## config.mk

```make
export PLATFORM = ihp-sg13g2
export DESIGN_NAME = alu_control_unit_flat
export DESIGN_NICKNAME = d
export VERILOG_FILES = /design/src/rtl/alu_ctl_pkg.sv /design/src/rtl/alu_control_unit_if.sv /design/src/rtl/alu_ctl_decode.sv /design/src/rtl/alu_control_unit.sv /design/src/flat_wrapper.sv
export SDC_FILE = /design/constraint.sdc
export NUM_CORES = 1
export LEC_CHECK = 0
export ABC_AREA = 1
export ABC_CLOCK_PERIOD_IN_PS = 1100
export BUFFER_PORTS_ARGS = -buffer_cell sg13g2_buf_2
export CAP_MARGIN = 25
export CORE_AREA = 20 20 83 86
export CTS_CLUSTER_SIZE = 4
export DETAILED_ROUTE_END_ITERATION = 12
export DIE_AREA = 0 0 103 106
export PLACE_DENSITY_LB_ADDON = 0.05
export SLEW_MARGIN = 15
export SYNTH_ARGS = -nofsm -noshare
export SYNTH_HDL_FRONTEND = slang
export SYNTH_SLANG_ARGS = --single-unit
```

## constraint.sdc

```tcl
create_clock -name clk -period 1.1 [get_ports clk]
set_clock_uncertainty 0.2 [all_clocks]
set_input_delay 0.055 -clock clk [delete_from_list [all_inputs] [get_ports clk]]
set_output_delay 0.055 -clock clk [all_outputs]
set_load 0.01 [all_outputs]
```

## src/rtl/alu_ctl_pkg.sv

```systemverilog
`default_nettype none
// ============================================================================
// Module  : alu_ctl_pkg
// Brief   : Shared ALUOp encoding, opcode and ALU control-code constants.
// Revision: 1.0 - initial release
// ============================================================================
package alu_ctl_pkg;

  localparam int OPC_W = 11;
  localparam int CNT_W = 4;

  typedef enum logic [1:0] {
    LDST   = 2'b00,
    BRANCH = 2'b01,
    RTYPE  = 2'b10,
    RSVD   = 2'b11
  } aluop_e;

  localparam logic [OPC_W-1:0] OPC_ADD = 11'b10001011000;
  localparam logic [OPC_W-1:0] OPC_SUB = 11'b11001011000;
  localparam logic [OPC_W-1:0] OPC_AND = 11'b10001010000;
  localparam logic [OPC_W-1:0] OPC_ORR = 11'b10101010000;
  localparam logic [OPC_W-1:0] OPC_EOR = 11'b11001010000;
  localparam logic [OPC_W-1:0] OPC_LSL = 11'b11010011011;
  localparam logic [OPC_W-1:0] OPC_LSR = 11'b11010011010;
  localparam logic [OPC_W-1:0] OPC_ORN = 11'b10101010001;

  localparam logic [CNT_W-1:0] ALU_AND   = 4'b0000;
  localparam logic [CNT_W-1:0] ALU_ORR   = 4'b0001;
  localparam logic [CNT_W-1:0] ALU_ADD   = 4'b0010;
  localparam logic [CNT_W-1:0] ALU_EOR   = 4'b0011;
  localparam logic [CNT_W-1:0] ALU_SUB   = 4'b0110;
  localparam logic [CNT_W-1:0] ALU_PASSB = 4'b0111;
  localparam logic [CNT_W-1:0] ALU_LSL   = 4'b1000;
  localparam logic [CNT_W-1:0] ALU_LSR   = 4'b1001;
  localparam logic [CNT_W-1:0] ALU_NOR   = 4'b1100;

endpackage
`default_nettype wire

```

## src/rtl/alu_control_unit_if.sv

```systemverilog
`default_nettype none
// ============================================================================
// Module  : alu_control_unit_if
// Brief   : Decode request (en/opCode/ALUOp) and registered result bundle.
// Revision: 1.0 - initial release
// ============================================================================
interface alu_control_unit_if;
  import alu_ctl_pkg::*;

  logic             en;
  logic [OPC_W-1:0] opCode;
  logic [1:0]       ALUOp;
  logic [CNT_W-1:0] ALUCnt;
  logic             illegal;

  modport master (output en, output opCode, output ALUOp,
                  input  ALUCnt, input illegal);
  modport slave  (input  en, input  opCode, input  ALUOp,
                  output ALUCnt, output illegal);

endinterface
`default_nettype wire

```

## src/rtl/alu_ctl_decode.sv

```systemverilog
`default_nettype none
// ============================================================================
// Module  : alu_ctl_decode
// Brief   : Combinational opCode/ALUOp -> {ALU code, illegal}.
//           ALUCTL_EXT_OPS_EN adds EOR/LSL/LSR/ORN to the R-type decode.
// Revision: 1.0 - initial release
// ============================================================================
module alu_ctl_decode
  import alu_ctl_pkg::*;
(
  input  logic [OPC_W-1:0] i_opcode,
  input  logic [1:0]       i_aluop,
  output logic [CNT_W-1:0] o_code,
  output logic             o_illegal
);

  always_comb begin
    o_code    = ALU_ADD;
    o_illegal = 1'b0;
    case (aluop_e'(i_aluop))
      LDST:   o_code = ALU_ADD;
      BRANCH: o_code = ALU_PASSB;
      RTYPE: begin
        case (i_opcode)
          OPC_ADD: o_code = ALU_ADD;
          OPC_SUB: o_code = ALU_SUB;
          OPC_AND: o_code = ALU_AND;
          OPC_ORR: o_code = ALU_ORR;
`ifdef ALUCTL_EXT_OPS_EN
          OPC_EOR: o_code = ALU_EOR;
          OPC_LSL: o_code = ALU_LSL;
          OPC_LSR: o_code = ALU_LSR;
          OPC_ORN: o_code = ALU_NOR;
`else
`endif
          default: begin
            o_code    = ALU_ADD;
            o_illegal = 1'b1;
          end
        endcase
      end
      default: begin
        o_code    = ALU_ADD;
        o_illegal = 1'b1;
      end
    endcase
  end

endmodule
`default_nettype wire

```

## src/rtl/alu_control_unit.sv

```systemverilog
`default_nettype none
// ============================================================================
// Module  : alu_control_unit
// Brief   : ALU control decode registered at the ID/EX boundary, with stall
//           hold (en) and async active-low reset. Honors ALUCTL_EXT_OPS_EN.
// Revision: 1.0 - initial release
// ============================================================================
module alu_control_unit
  import alu_ctl_pkg::*;
(
  input  logic                 clk,
  input  logic                 rst_n,
  alu_control_unit_if.slave    bus
);

  logic [CNT_W-1:0] w_code;
  logic             w_illegal;
  logic [CNT_W-1:0] r_cnt;
  logic             r_illegal;

  alu_ctl_decode u_decode (
    .i_opcode  (bus.opCode),
    .i_aluop   (bus.ALUOp),
    .o_code    (w_code),
    .o_illegal (w_illegal)
  );

  // en low is a pipeline stall: hold the last decode
  always_ff @(posedge clk or negedge rst_n) begin
    if (!rst_n) begin
      r_cnt     <= ALU_ADD;
      r_illegal <= 1'b0;
    end else if (bus.en) begin
      r_cnt     <= w_code;
      r_illegal <= w_illegal;
    end
  end

  assign bus.ALUCnt  = r_cnt;
  assign bus.illegal = r_illegal;

endmodule
`default_nettype wire

```

## src/flat_wrapper.sv

```systemverilog
// flat-port wrapper written by rule: the top's interface ports become plain ports
module alu_control_unit_flat import alu_ctl_pkg::*;
  (clk, rst_n, bus_en, bus_opCode, bus_ALUOp, bus_ALUCnt, bus_illegal);
  alu_control_unit_if bus_i ();
  input  logic clk;
  input  logic rst_n;
  input wire logic [$bits(bus_i.en)-1:0] bus_en;
  input wire logic [$bits(bus_i.opCode)-1:0] bus_opCode;
  input wire logic [$bits(bus_i.ALUOp)-1:0] bus_ALUOp;
  output wire logic [$bits(bus_i.ALUCnt)-1:0] bus_ALUCnt;
  output wire logic [$bits(bus_i.illegal)-1:0] bus_illegal;
  assign bus_i.en = bus_en;
  assign bus_i.opCode = bus_opCode;
  assign bus_i.ALUOp = bus_ALUOp;
  assign bus_ALUCnt = bus_i.ALUCnt;
  assign bus_illegal = bus_i.illegal;
  alu_control_unit u_core (.clk(clk), .rst_n(rst_n), .bus(bus_i));
endmodule
```

Word level (Yosys, flattened, before mapping)
Cells that the tools add are included.
{ "totals": {"register_bits": 5, "latch_bits": 0, "ramBits": 0, "rom_bits": 0, "in_bits": 16, "out_inout_bits": 5, "word_cells": 15, "mem_count": 0} }
{ "classes": {"add_sub_neg": 0, "multipliers": 0, "div": 0, "order_cmp": 0, "n_eq_ne": 6, "n_shift": 0, "n_mux": 4, "n_bitwise": 0, "reduce_logical": 3} }
{ "op_table": {"columns": ["cell", "n"], "rows": [
  ["equality test 11 bit (second input constant)", 4],
  ["case mux 3 bit (3 select lines)", 1],
  ["case mux 3 bit (2 select lines)", 1],
  ["OR reduction 4 bit", 1],
  ["equality test 2 x 1 -> 1 bit (second input constant)", 1],
  ["equality test 2 bit (second input constant)", 1],
  ["zero test 2 bit", 1],
  ["case mux 1 bit (2 select lines)", 1],
  ["OR reduction 2 bit", 1],
  ["two-way mux 1 bit", 1]
]} }

Logic depth before layout (Yosys ltp)
Gate-level depths: netlist of run 1.
{ "logic_depth": {"depth_word": 4, "depth_mapped": 8, "depth_no_buf": 8} }

By module
A second synthesis of run 1 with hierarchy kept.
{ "unflattened": {"hier_cells": 49, "hier_area_um2": 609.6} }
{ "modules_own_cells": {"columns": ["module", "instances", "cells_per_inst", "area_per_inst_um2", "seq_area_each_um2"], "rows": [
  ["alu_control_unit", 1, 23, 411.9, 244.9],
  ["alu_ctl_decode", 1, 26, 197.8, 0.0]
]} }

Worst setup path before layout of run 1
OpenSTA, ideal clock, no wires.
{ "synth_path": {"path_kind": "input to register", "from": "input bus_opCode[1]", "to": "register u_core.r_cnt[0] (netlist: u_core.bus.ALUCnt[0])", "setup_ps": 129, "t_arrival_ps": 414, "t_required_ps": 771, "setup_slack_ps": 357, "path_stages": 7, "path_buffers": 0, "cell_sequence": "inv_2 nand2_2 nor2_2 nand2_2 inv_2 nand3_1 o21ai_1"} }
{ "synth_between": {"elab_chain_cells": 3, "word_cells_on_any_way": 5, "cone_classes": "3 x eq/ne; 2 x mux"} }
{ "synth_lines": {"columns": ["element", "line_no", "text"], "rows": [
  ["start: declaration", "flat_wrapper.sv:8", "input wire logic [$bits(bus_i.opCode)-1:0] bus_opCode;"],
  ["equality test 11 bit", "alu_ctl_decode.sv:24", "case (i_opcode)"],
  ["case mux 3 bit (3 select lines) (*)", "alu_ctl_decode.sv:24", null],
  ["case mux 3 bit (2 select lines) (*)", "alu_ctl_decode.sv:20", "case (aluop_e'(i_aluop))"],
  ["end signal: assignment", "alu_control_unit.sv:34", "r_cnt <= w_code;"],
  ["end: declaration", "alu_control_unit.sv:18", "logic [CNT_W-1:0] r_cnt;"]
]} }
Every way passes the cells marked *; elsewhere a longest branch is shown, timed or not.
A chain may end at the register's enable or synchronous reset.

Final worst setup path of run 1
{ "layout_path": {"from": "input bus_opCode[9]", "to": "register u_core.r_cnt[1] (netlist: u_core.bus.ALUCnt[1])"} }
The elaborated chain is that of the path after synthesis.

==> reports/metrics.yaml, run 1 <==
ys_seq_area_share_pct: 39.13
wl_metal3_um: 671
cts-buffers-inserted: 3
switchingPower_mw: 0.06295
finalCritPeriodShare_pct: 98.05
hp-class: "in2reg"
netlist_area_um2: 500.8
diodes: 0
min_period_ns: 1.079
insertion_delay_ns: 0.13
metal4_length_um: 0
rows: 16
dr.max_layer_used: "Metal3"
crit_path_max_fanout: 2
final_cells: 71
status: "finished clean"
hpwlAfterDp_mm: 1.204
drt-initial-drc-count: 3
syn-num-nets: 57
synth.distinct_cells: 16
r2r_start: "u_core.bus.ALUCnt[2]"
grt_max_degree: 5
cp-startpoint: "bus_opCode[9]"
irDropWorstVdd_mv: 0.4803
ys.flop_type: "dfrbpq_1"
p_comb_share_pct: 18.5
drv_cap: 0
rsz0062_at_grt: "yes"
min_from: "bus_opCode[7]"
nFillCells: 282
critPathLaunchType: "input port"
synth_area_per_cell_um2: 12.21
critPathBufInv: 4
drv_fanout: 0
netlist_top_cells_area: "dfrbpq_1 39%, nand2_1 10%, inv_1 7.6%"
worstPathCellList: "dlygate4sd3_1, buf_2, nor2_1, nand2_1, inv_1, nand3_1, buf_1, o21ai_1"
antenna_found_initial: 0
core_um2: 3774
root_buffer: "buf_2"
wl_metal2_um: 670
grt_pass1_wl_mm: 2.073
synthTopCellsByCount: "7 x inv_1, 7 x nand2_1, 4 x dfrbpq_1"
ys_seq_elements: 4
crit_required_ns: 0.91
crit_slowest_cell: "dlygate4sd3_1"
hold_viol: 0
timing.slew.headroom_pct: 94.46
start_util_pct: 13.27
setup_viol: 0
path_class: "in2reg"
cts_tree: "done"
max_freq_ghz: 0.9272
drive_above_1_share_pct: 46.48
synth_top_area_share_pct: 39.13
fin_util_pct: 22.07
yosysTopAreaCell: "dfrbpq_1"
gr-total-overflow: 0
p_sw_share_pct: 17.33
htree_levels: 1
tap_cells: 0
cellLeakagePower_nw: 186.8
yosysWarningCount: 1
cp.arrival_ns: 0.89
critPathTopFamily: "buffers and inverters"
die_x_um: 103
p_int_mw: 0.3001
via_per_inst: 4.127
routedWlPerCell_um: 18.90
drt_wl_total_mm: 1.342
drv_slew: 0
grt_pass1_vias: 347
gp_congestion: 0.4965
syn_to_final_growth_pct: 66.30
die_y_um: 106
tightest_slew_ns: 0.1390
route.vias.total: 293
ant_nets: 0
first_pass_iters: 2
p_per_area_nw_per_um2: 436.1
grt_usage_pct: 1.927
clock-sinks: 4
clk_pin_slew_ns: 0.03
nNetsFinal: 89
clkPwrFrac_pct: 23.9
cp_slowest_stage_delay_ns: 0.36
dieArea_um2: 10920
cp-end-kind: "register"
pwr-share-seq_pct: 57.6
drcViolationCount: 0
dp.cells: 59
power.total_mw: 0.3632
max-clock-path-buffers: 2
port_buffers: 19
netlist_instances: 41
ioPinCount: 21
cells in the final DEF, fill, tap and decap left out:
cell type | synthesis | final
inv_2 | 3 | 4
nand2b_1 | 1 | 1
dlygate4sd3_1 | 0 | 8
nor2_2 | 2 | 2
tielo | 1 | 1
a21oi_1 | 3 | 3
nor3_2 | 1 | 1
nand2_1 | 7 | 7
buf_2 | 0 | 22
nand3_1 | 2 | 2
inv_1 | 7 | 6
o21ai_1 | 3 | 3
nand2_2 | 3 | 3
buf_1 | 1 | 1
dfrbpq_1 | 4 | 4
nor2_1 | 1 | 1
inv_4 | 1 | 1
nor3_1 | 1 | 1
flip-flops by register name, indices dropped and copies added, names as in the netlist:
name                cells
u_core.bus.illegal      1
u_core.bus.ALUCnt       3
power by group through the flow:
stage                     Combinational [mW]  Clock (mW)  Sequential (mW)
after floorplan                       0.0175           0            0.212
after global placement                0.0519           0            0.211
after detailed placement              0.0506           0            0.211
after CTS                             0.0681      0.0896            0.210
after global routing                  0.0742       0.102            0.210
final                                 0.0671      0.0869            0.209
cells by family after synthesis:
kind of cell | after synthesis | synth area share [%]
simple gates | 18 | 32.97
buf+inv | 12 | 15.58
compound gates | 6 | 10.87
flops | 4 | 39.13
other cells | 1 | 1.449
per-layer routing:
layer | vias up | GRT usage [%]
Metal1 | 183 | -
Metal5 | - | 0
Metal2 | 110 | 4.552
Metal4 | 0 | 0
Metal3 | 0 | 3.325
stage by stage:
stage                TNS [ns]  hold WS (ns)  cell area [um^2]  setup slack [ns]
floorplan                   0      -0.07118             500.8            0.3568
global placement            0       0.03207             665.9            0.2159
detailed placement          0       0.01417             665.9            0.2263
CTS                         0      0.006394             823.7           0.01905
global route        -0.008542      0.007975             832.8         -0.008542
finish                      0      0.008370             832.8           0.02148
worst min-delay path, delay by kind of cell:
family / cells / cell delay, ns
buf+inv: 2 / 0.09
simple gates: 3 / 0.12
compound gates: 1 / 0.05
worst paths after layout:
kind                                             end  slack, ns  cells after the start
max in group asynchronous       u_core.bus.ALUCnt[1]       0.39                      2
worst max register to register  u_core.bus.ALUCnt[2]       0.47                      2
worst min register to register  u_core.bus.ALUCnt[1]       0.10                      2
min in group asynchronous       u_core.bus.ALUCnt[2]       0.29                      2
worst max-delay path            u_core.bus.ALUCnt[1]       0.02                      8
worst min-delay path            u_core.bus.ALUCnt[2]      0.008                      6
layout make-up:
| type | count | area, um^2 | area share (%) |
|---|---|---|---|
| tie | 1 | 7.258 | 0.8715 |
| multi-input combinational | 24 | 219.5 | 26.36 |
| timing repair buffer | 28 | 310.3 | 37.25 |
| inverter | 11 | 72.58 | 8.715 |
| sequential | 4 | 196.0 | 23.53 |
| clock buffer | 3 | 27.22 | 3.268 |
what timing repair did:
item / CTS / global route
resized for setup: 0 / 1
setup buffers: 0 / 1
endpoints found under the setup margin: 0 / 2
hold buffers: 8 / 0
hold endpoints to repair: 8 / 0
Note: power is estimated with default switching activity, not from simulation.
==> inputs of run 2 (changes only) <==
--- a/config.mk
+++ b/config.mk
@@ -17,4 +17,5 @@
 export SLEW_MARGIN = 15
 export SYNTH_ARGS = -nofsm -noshare
 export SYNTH_HDL_FRONTEND = slang
+export SYNTH_HIERARCHICAL = 1
 export SYNTH_SLANG_ARGS = --single-unit
==> run 2 against run 1 <==
Sequential share of layout area increased by 3.2 points. Combinational power increased by 4.9%. Worst hold slack improved by 0.050 ns. Fmax increased by 8.2%. Synthesized area increased by 22%. Clock power increased by 20%. Critical path type unchanged.
==> reports/metrics.yaml, run 2 <==
core_um2: 3774  # unchanged
synth_top_area_share_pct: 40.18  # was 39.13%
final_common_cell: "buf_2"  # unchanged
post-cts-setup-buffers: 0  # unchanged
setup_viol: 0  # unchanged
via_per_inst: 4.551  # was 4.127
ys_seq_elements: 5  # was 4
r2r_start: "u_core/bus.illegal"  # was u_core.bus.ALUCnt[2]
dr.max_layer_used: "Metal3"  # unchanged
yosysWarningCount: 5  # was 1
tap_cells: 0  # unchanged
netlist_area_um2: 609.6  # was 500.8 um^2
yosysTopAreaCell: "dfrbpq_1"  # unchanged
tns_ns: 0  # unchanged
wl_metal2_um: 794  # was 670 um
syn-num-nets: 65  # was 57
largest_reg_flops: 4  # was 3
drive_above_1_share_pct: 46.15  # was 46.48%
ys.flop_type: "dfrbpq_1"  # unchanged
grt_usage_pct: 2.110  # was 1.927%
path_class: "in2reg"  # unchanged
power.total_mw: 0.4367  # was 0.3632 mW
synth_area_per_cell_um2: 12.44  # was 12.21 um^2
min_from: "bus_opCode[10]"  # was bus_opCode[7]
crit_path_max_fanout: 3  # was 2
insertion_delay_ns: 0.14  # was 0.13 ns
cp-end-kind: "register"  # unchanged
diodes: 0  # unchanged
drv_cap: 0  # unchanged
worstPathCellList: "dlygate4sd3_1, buf_2, inv_1, nor2_2, nand3_1, nand2_1, nand2_1, nand2_2"  # was dlygate4sd3_1, buf_2, nor2_1, nand2_1, inv_1, nand3_1, buf_1, o21ai_1
cts-buffers-inserted: 3  # unchanged
hold_viol: 0  # unchanged
critPathTopFamily: "buffers and inverters"  # unchanged
drcViolationCount: 0  # unchanged
drv_fanout: 0  # unchanged
port_buffers: 20  # was 19
ant_nets: 0  # unchanged
drt_wl_total_mm: 1.453  # was 1.342 mm
gp_congestion: 0.4932  # was 0.4965
max-clock-path-buffers: 2  # unchanged
routedWlPerCell_um: 18.63  # was 18.90 um
antenna_found_initial: 0  # unchanged
irDropWorstVdd_mv: 1.445  # was 0.4803 mV
clk_pin_slew_ns: 0.04  # was 0.03 ns
route.vias.total: 355  # was 293
worstReg2RegEnd: "u_core/bus.illegal"  # was u_core.bus.ALUCnt[2]
critPathLaunchType: "input port"  # unchanged
ys_seq_area_share_pct: 40.18  # was 39.13%
grt_max_degree: 7  # was 5
hpwlAfterDp_mm: 1.239  # was 1.204 mm
rsz0062_at_grt: "no"  # was yes
metal4_length_um: 0  # unchanged
gr-total-overflow: 0  # unchanged
start_util_pct: 16.15  # was 13.27%
drt-initial-drc-count: 4  # was 3
synth_most_common_cell: "nand2_2"
cellLeakagePower_nw: 179.7  # was 186.8 nW
clock-sinks: 5  # was 4
reg2reg_depth: 2  # unchanged
drv_slew: 0  # unchanged
min_period_ns: 0.9968  # was 1.079 ns
nNetsFinal: 95  # was 89
crit_slowest_cell: "dlygate4sd3_1"  # unchanged
fin_util_pct: 24.33  # was 22.07%
worstHoldEndpoint: "u_core/bus.ALUCnt[1]"  # was u_core.bus.ALUCnt[2]
root_buffer: "buf_2"  # unchanged
hp-class: "in2reg"  # unchanged
cp_slowest_stage_delay_ns: 0.34  # was 0.36 ns
cts_tree: "done"  # unchanged
p_per_area_nw_per_um2: 475.7  # was 436.1 nW/um^2
htree_levels: 1  # unchanged
grt_pass1_vias: 397  # was 347
cp.arrival_ns: 0.83  # was 0.89 ns
finalCritPeriodShare_pct: 90.62  # was 98.05%
final_cell_mix: "23 x buf_2, 10 x nand2_2, 9 x nand2_1"  # was 22 x buf_2, 8 x dlygate4sd3_1, 7 x nand2_1
syn_to_final_growth_pct: 50.60  # was 66.30%
cp.depth: 8  # unchanged
die_x_um: 103  # unchanged
whs_ns: 0.05827  # was 0.008370 ns
tightest_slew_ns: 0.1367  # was 0.1390 ns
critPathBufInv: 3  # was 4
netlist_top_cells_area: "dfrbpq_1 40%, nand2_2 18%, nand2_1 11%"  # was dfrbpq_1 39%, nand2_1 10%, inv_1 7.6%
hold_depth: 7  # was 6
ioPinCount: 21  # unchanged
max_freq_ghz: 1.003  # was 0.9272 GHz
first_pass_iters: 2  # unchanged
critPathMostFrequentCell: "nand2_1"
wl_metal3_um: 658  # was 671 um
synthTopCellsByCount: "10 x nand2_2, 9 x nand2_1, 7 x inv_1, 6 x nor2_1"  # was 7 x inv_1, 7 x nand2_1, 4 x dfrbpq_1
die_y_um: 106  # unchanged
grt_pass1_wl_mm: 2.390  # was 2.073 mm
status: "finished clean"  # unchanged
synth.distinct_cells: 12  # was 16
r2r_setup_slack_ns: 0.51  # was 0.47 ns
timing.slew.headroom_pct: 94.55  # was 94.46%
dieArea_um2: 10920  # unchanged
netlist_instances: 49  # was 41
dpl_cell_area_um2: 783.8  # was 665.9 um^2
fin_area_um2: 918.1  # was 832.8 um^2
crit_required_ns: 0.93  # was 0.91 ns
rows: 16  # unchanged
[run 2: cell count changes after synthesis, moves of 2 or more]
cell and change:
nand2_2 +7, inv_2 -3, nor2_1 +5, nand3_1 +3, o21ai_1 -3, nand2_1 +2
[run 2: power breakdown]
group | total [mW] | internal (mW) | switching [mW]
clock network | 0.104 | 0.0562 | 0.0474
registers | 0.262 | 0.258 | 0.00446
logic | 0.0704 | 0.0409 | 0.0295
total | 0.437 | 0.355 | 0.0814
[run 2: cell families after synthesis]
kind of cell / share of synthesized area (%)
DFF: 40.18
buffers and inverters: 9.226
AOI/OAI and AO/OA: 2.976
other: 1.190
and+or+nand+nor: 46.43
[run 2: tightest hold or removal path, stage by stage]
cell     delay, ns
buf_2         0.06
nand3_1       0.07
nor2_2        0.04
nand2_1       0.04
inv_1         0.03
nand2_1       0.04
nand2_2       0.04
[run 2: how the worst max path moves through the flow]
| stage | from | end |
|---|---|---|
| after floorplan | bus_opCode[6] | u_core/bus.ALUCnt[0] |
| after global placement | bus_opCode[4] | u_core/bus.ALUCnt[2] |
| after detailed placement | bus_opCode[0] | u_core/bus.illegal |
| after CTS | bus_ALUOp[1] | u_core/bus.ALUCnt[2] |
| after global routing | bus_ALUOp[1] | u_core/bus.ALUCnt[0] |
| final | bus_ALUOp[1] | u_core/bus.ALUCnt[2] |
[run 2: what timing repair did]
| item | 4_1_cts | 5_1_grt |
|---|---|---|
| hold endpoints to repair | 10 | 0 |
| resized for setup | 0 | 1 |
| endpoints found under the setup margin | 0 | 1 |
| hold buffers | 6 | 0 |
[run 2: area by class of cell]
cell class                 count  area, um^2
sequential                     5       244.9
fill                         284        2856
timing repair buffer          26       279.4
multi-input combinational     34       304.8
clock buffer                   3       27.22
tie                            1       7.258
inverter                       8       48.99
clock inverter                 1       5.443
[run 2: layer usage]
layer / vias up / track usage (%)
Metal1: 205 / -
Metal5: - / 0
Metal2: 150 / 5.425
Metal3: 0 / 3.325
Metal4: 0 / 0
[run 2: metrics by stage]
step                worst slack (ns)  cells
global placement              0.1359     68
CTS                          0.06449     78
floorplan                     0.2657     49
detailed placement            0.1354     68
finish                        0.1032     78
global route                 0.02484     78
==> inputs of run 3 (changes only) <==
--- a/config.mk
+++ b/config.mk
@@ -13,7 +13,6 @@
 export CTS_CLUSTER_SIZE = 4
 export DETAILED_ROUTE_END_ITERATION = 12
 export DIE_AREA = 0 0 103 106
-export PLACE_DENSITY_LB_ADDON = 0.05
 export SLEW_MARGIN = 15
 export SYNTH_ARGS = -nofsm -noshare
 export SYNTH_HDL_FRONTEND = slang
==> run 3 against run 2 <==
Global-route usage is 0.13 points lower. Largest cell class unchanged. Wire length hardly changed. Non-clock buffer count stayed put.
==> reports/metrics.yaml, run 3 (same netlist as run 2, synthesis figures left out) <==
antenna_found_initial: 0  # unchanged
insertion_delay_ns: 0.14  # about the same
grt_pass1_vias: 398  # was 397
gr-total-overflow: 0  # unchanged
irDropWorstVdd_mv: 1.603  # was 1.445 mV
routedWlPerCell_um: 18.62  # was 18.63 um
hp-class: "in2reg"  # unchanged
rows: 16  # unchanged
final_cell_mix: "23 x buf_2, 10 x nand2_2, 9 x nand2_1"  # unchanged
clock-sinks: 5  # unchanged
htree_levels: 1  # unchanged
cts_tree: "done"  # unchanged
setup_viol: 0  # unchanged
tns_ns: 0  # unchanged
drv_cap: 0  # unchanged
drv_slew: 0  # unchanged
drcViolationCount: 0  # unchanged
nNetsFinal: 95  # unchanged
clk_pin_slew_ns: 0.04  # about the same
via_per_inst: 4.449  # was 4.551
syn_to_final_growth_pct: 50.60  # unchanged
p_int_mw: 0.3551  # about the same
status: "finished clean"  # unchanged
clkPwrFrac_pct: 24.0  # was 23.8%
dieArea_um2: 10920  # unchanged
ant_nets: 0  # unchanged
crit_required_ns: 0.93  # about the same
hpwlAfterDp_mm: 1.233  # was 1.239 mm
finalCritPeriodShare_pct: 90.83  # was 90.62%
core_um2: 3774  # unchanged
p_comb_share_pct: 16.2  # was 16.1%
tightest_slew_ns: 0.1281  # was 0.1367 ns
final_common_cell: "buf_2"  # unchanged
cts-buffers-inserted: 3  # unchanged
start_util_pct: 16.15  # unchanged
drive_above_1_share_pct: 46.15  # unchanged
gp_congestion: 0.5095  # was 0.4932
drt-initial-drc-count: 13  # was 4
tap_cells: 0  # unchanged
rsz0062_at_grt: "no"  # unchanged
pwr-share-seq_pct: 59.8  # was 60.1%
max_freq_ghz: 1.001  # was 1.003 GHz
grt_max_degree: 7  # unchanged
drt_wl_total_mm: 1.452  # was 1.453 mm
route.vias.total: 347  # was 355
diodes: 0  # unchanged
r2r_setup_slack_ns: 0.50  # was 0.51 ns
grt_usage_pct: 1.984  # was 2.110%
ioPinCount: 21  # unchanged
p_per_area_nw_per_um2: 478.6  # was 475.7 nW/um^2
port_buffers: 20  # unchanged
p_sw_share_pct: 19.13  # was 18.64%
multi_input_area_um2: 304.8  # unchanged
post-cts-setup-buffers: 0  # unchanged
fin_util_pct: 24.33  # unchanged
seq_area_um2: 244.9  # unchanged
min_period_ns: 0.9992  # was 0.9968 ns
hold_viol: 0  # unchanged
die_y_um: 106  # unchanged
max-clock-path-buffers: 2  # unchanged
nFillCells: 275  # was 284
path_class: "in2reg"  # unchanged
largest_reg_flops: 4  # unchanged
grt_pass1_wl_mm: 2.268  # was 2.390 mm
cellLeakagePower_nw: 182.5  # was 179.7 nW
cp.arrival_ns: 0.83  # about the same
crit_path_max_fanout: 3  # unchanged
critPathLaunchType: "input port"  # unchanged
cp-end-kind: "register"  # unchanged
switchingPower_mw: 0.08407  # was 0.08141 mW
drv_fanout: 0  # unchanged
die_x_um: 103  # unchanged
root_buffer: "buf_2"  # unchanged
power.total_mw: 0.4394  # was 0.4367 mW
timing.slew.headroom_pct: 94.89  # was 94.55%
first_pass_iters: 3  # was 2
-- run 3: metrics by stage --
stage,hold slack (ns),instance area (um^2),setup WS (ns),std cells
final,0.04620,918.1,0.1008,78
after global routing,0.09903,918.1,0.03220,78
after CTS,0.04690,914.5,0.06678,78
after detailed placement,0.07613,783.8,0.1428,68
after global placement,0.07178,783.8,0.1565,68
after floorplan,-0.04799,609.6,0.2657,49
-- run 3: worst paths after layout --
kind                                      start  cells after the start              endpoint
setup / recovery                   bus_ALUOp[1]                      8  u_core/bus.ALUCnt[2]
hold / removal                   bus_opCode[10]                      7  u_core/bus.ALUCnt[1]
setup reg to reg           u_core/bus.ALUCnt[2]                      2  u_core/bus.ALUCnt[2]
hold reg to reg            u_core/bus.ALUCnt[1]                      2  u_core/bus.ALUCnt[1]
max in group asynchronous                 rst_n                      2  u_core/bus.ALUCnt[2]
min in group asynchronous                 rst_n                      2    u_core/bus.illegal
-- run 3: worst max-delay path, cell delays in order --
cell           delay [ns]
dlygate4sd3_1        0.34
buf_2                0.07
inv_1                0.05
nor2_2               0.07
nand3_1              0.09
nand2_1              0.04
nand2_1              0.06
nand2_2              0.04
-- run 3: layout make-up --
type                            count  area share [%]
Multi-Input combinational cell     34           33.20
Timing Repair Buffer               26           30.43
Inverter                            8           5.336
Tie cell                            1          0.7905
Clock buffer                        3           2.964
Clock inverter                      1          0.5929
Sequential cell                     5           26.68
-- run 3: power groups by stage --
stage	logic [mW]	registers [mW]	clock network, mW
final	0.0712	0.263	0.105
after global routing	0.0783	0.263	0.114
after CTS	0.0716	0.263	0.106
after detailed placement	0.0591	0.265	0
after global placement	0.0572	0.265	0
after floorplan	0.0216	0.268	0
-- run 3: repair_timing --
item / in CTS / in global routing
hold buffers: 6 / 0
setup endpoints to repair: 0 / 1
hold endpoints to repair: 10 / 0
gates resized for setup: 0 / 1
-- run 3: per-layer routing --
metal	up-vias	track usage, %	wire (um)
Metal5	-	0	0
Metal4	0	0	0
Metal3	0	3.160	669
Metal2	140	5.057	783
Metal1	207	-	-
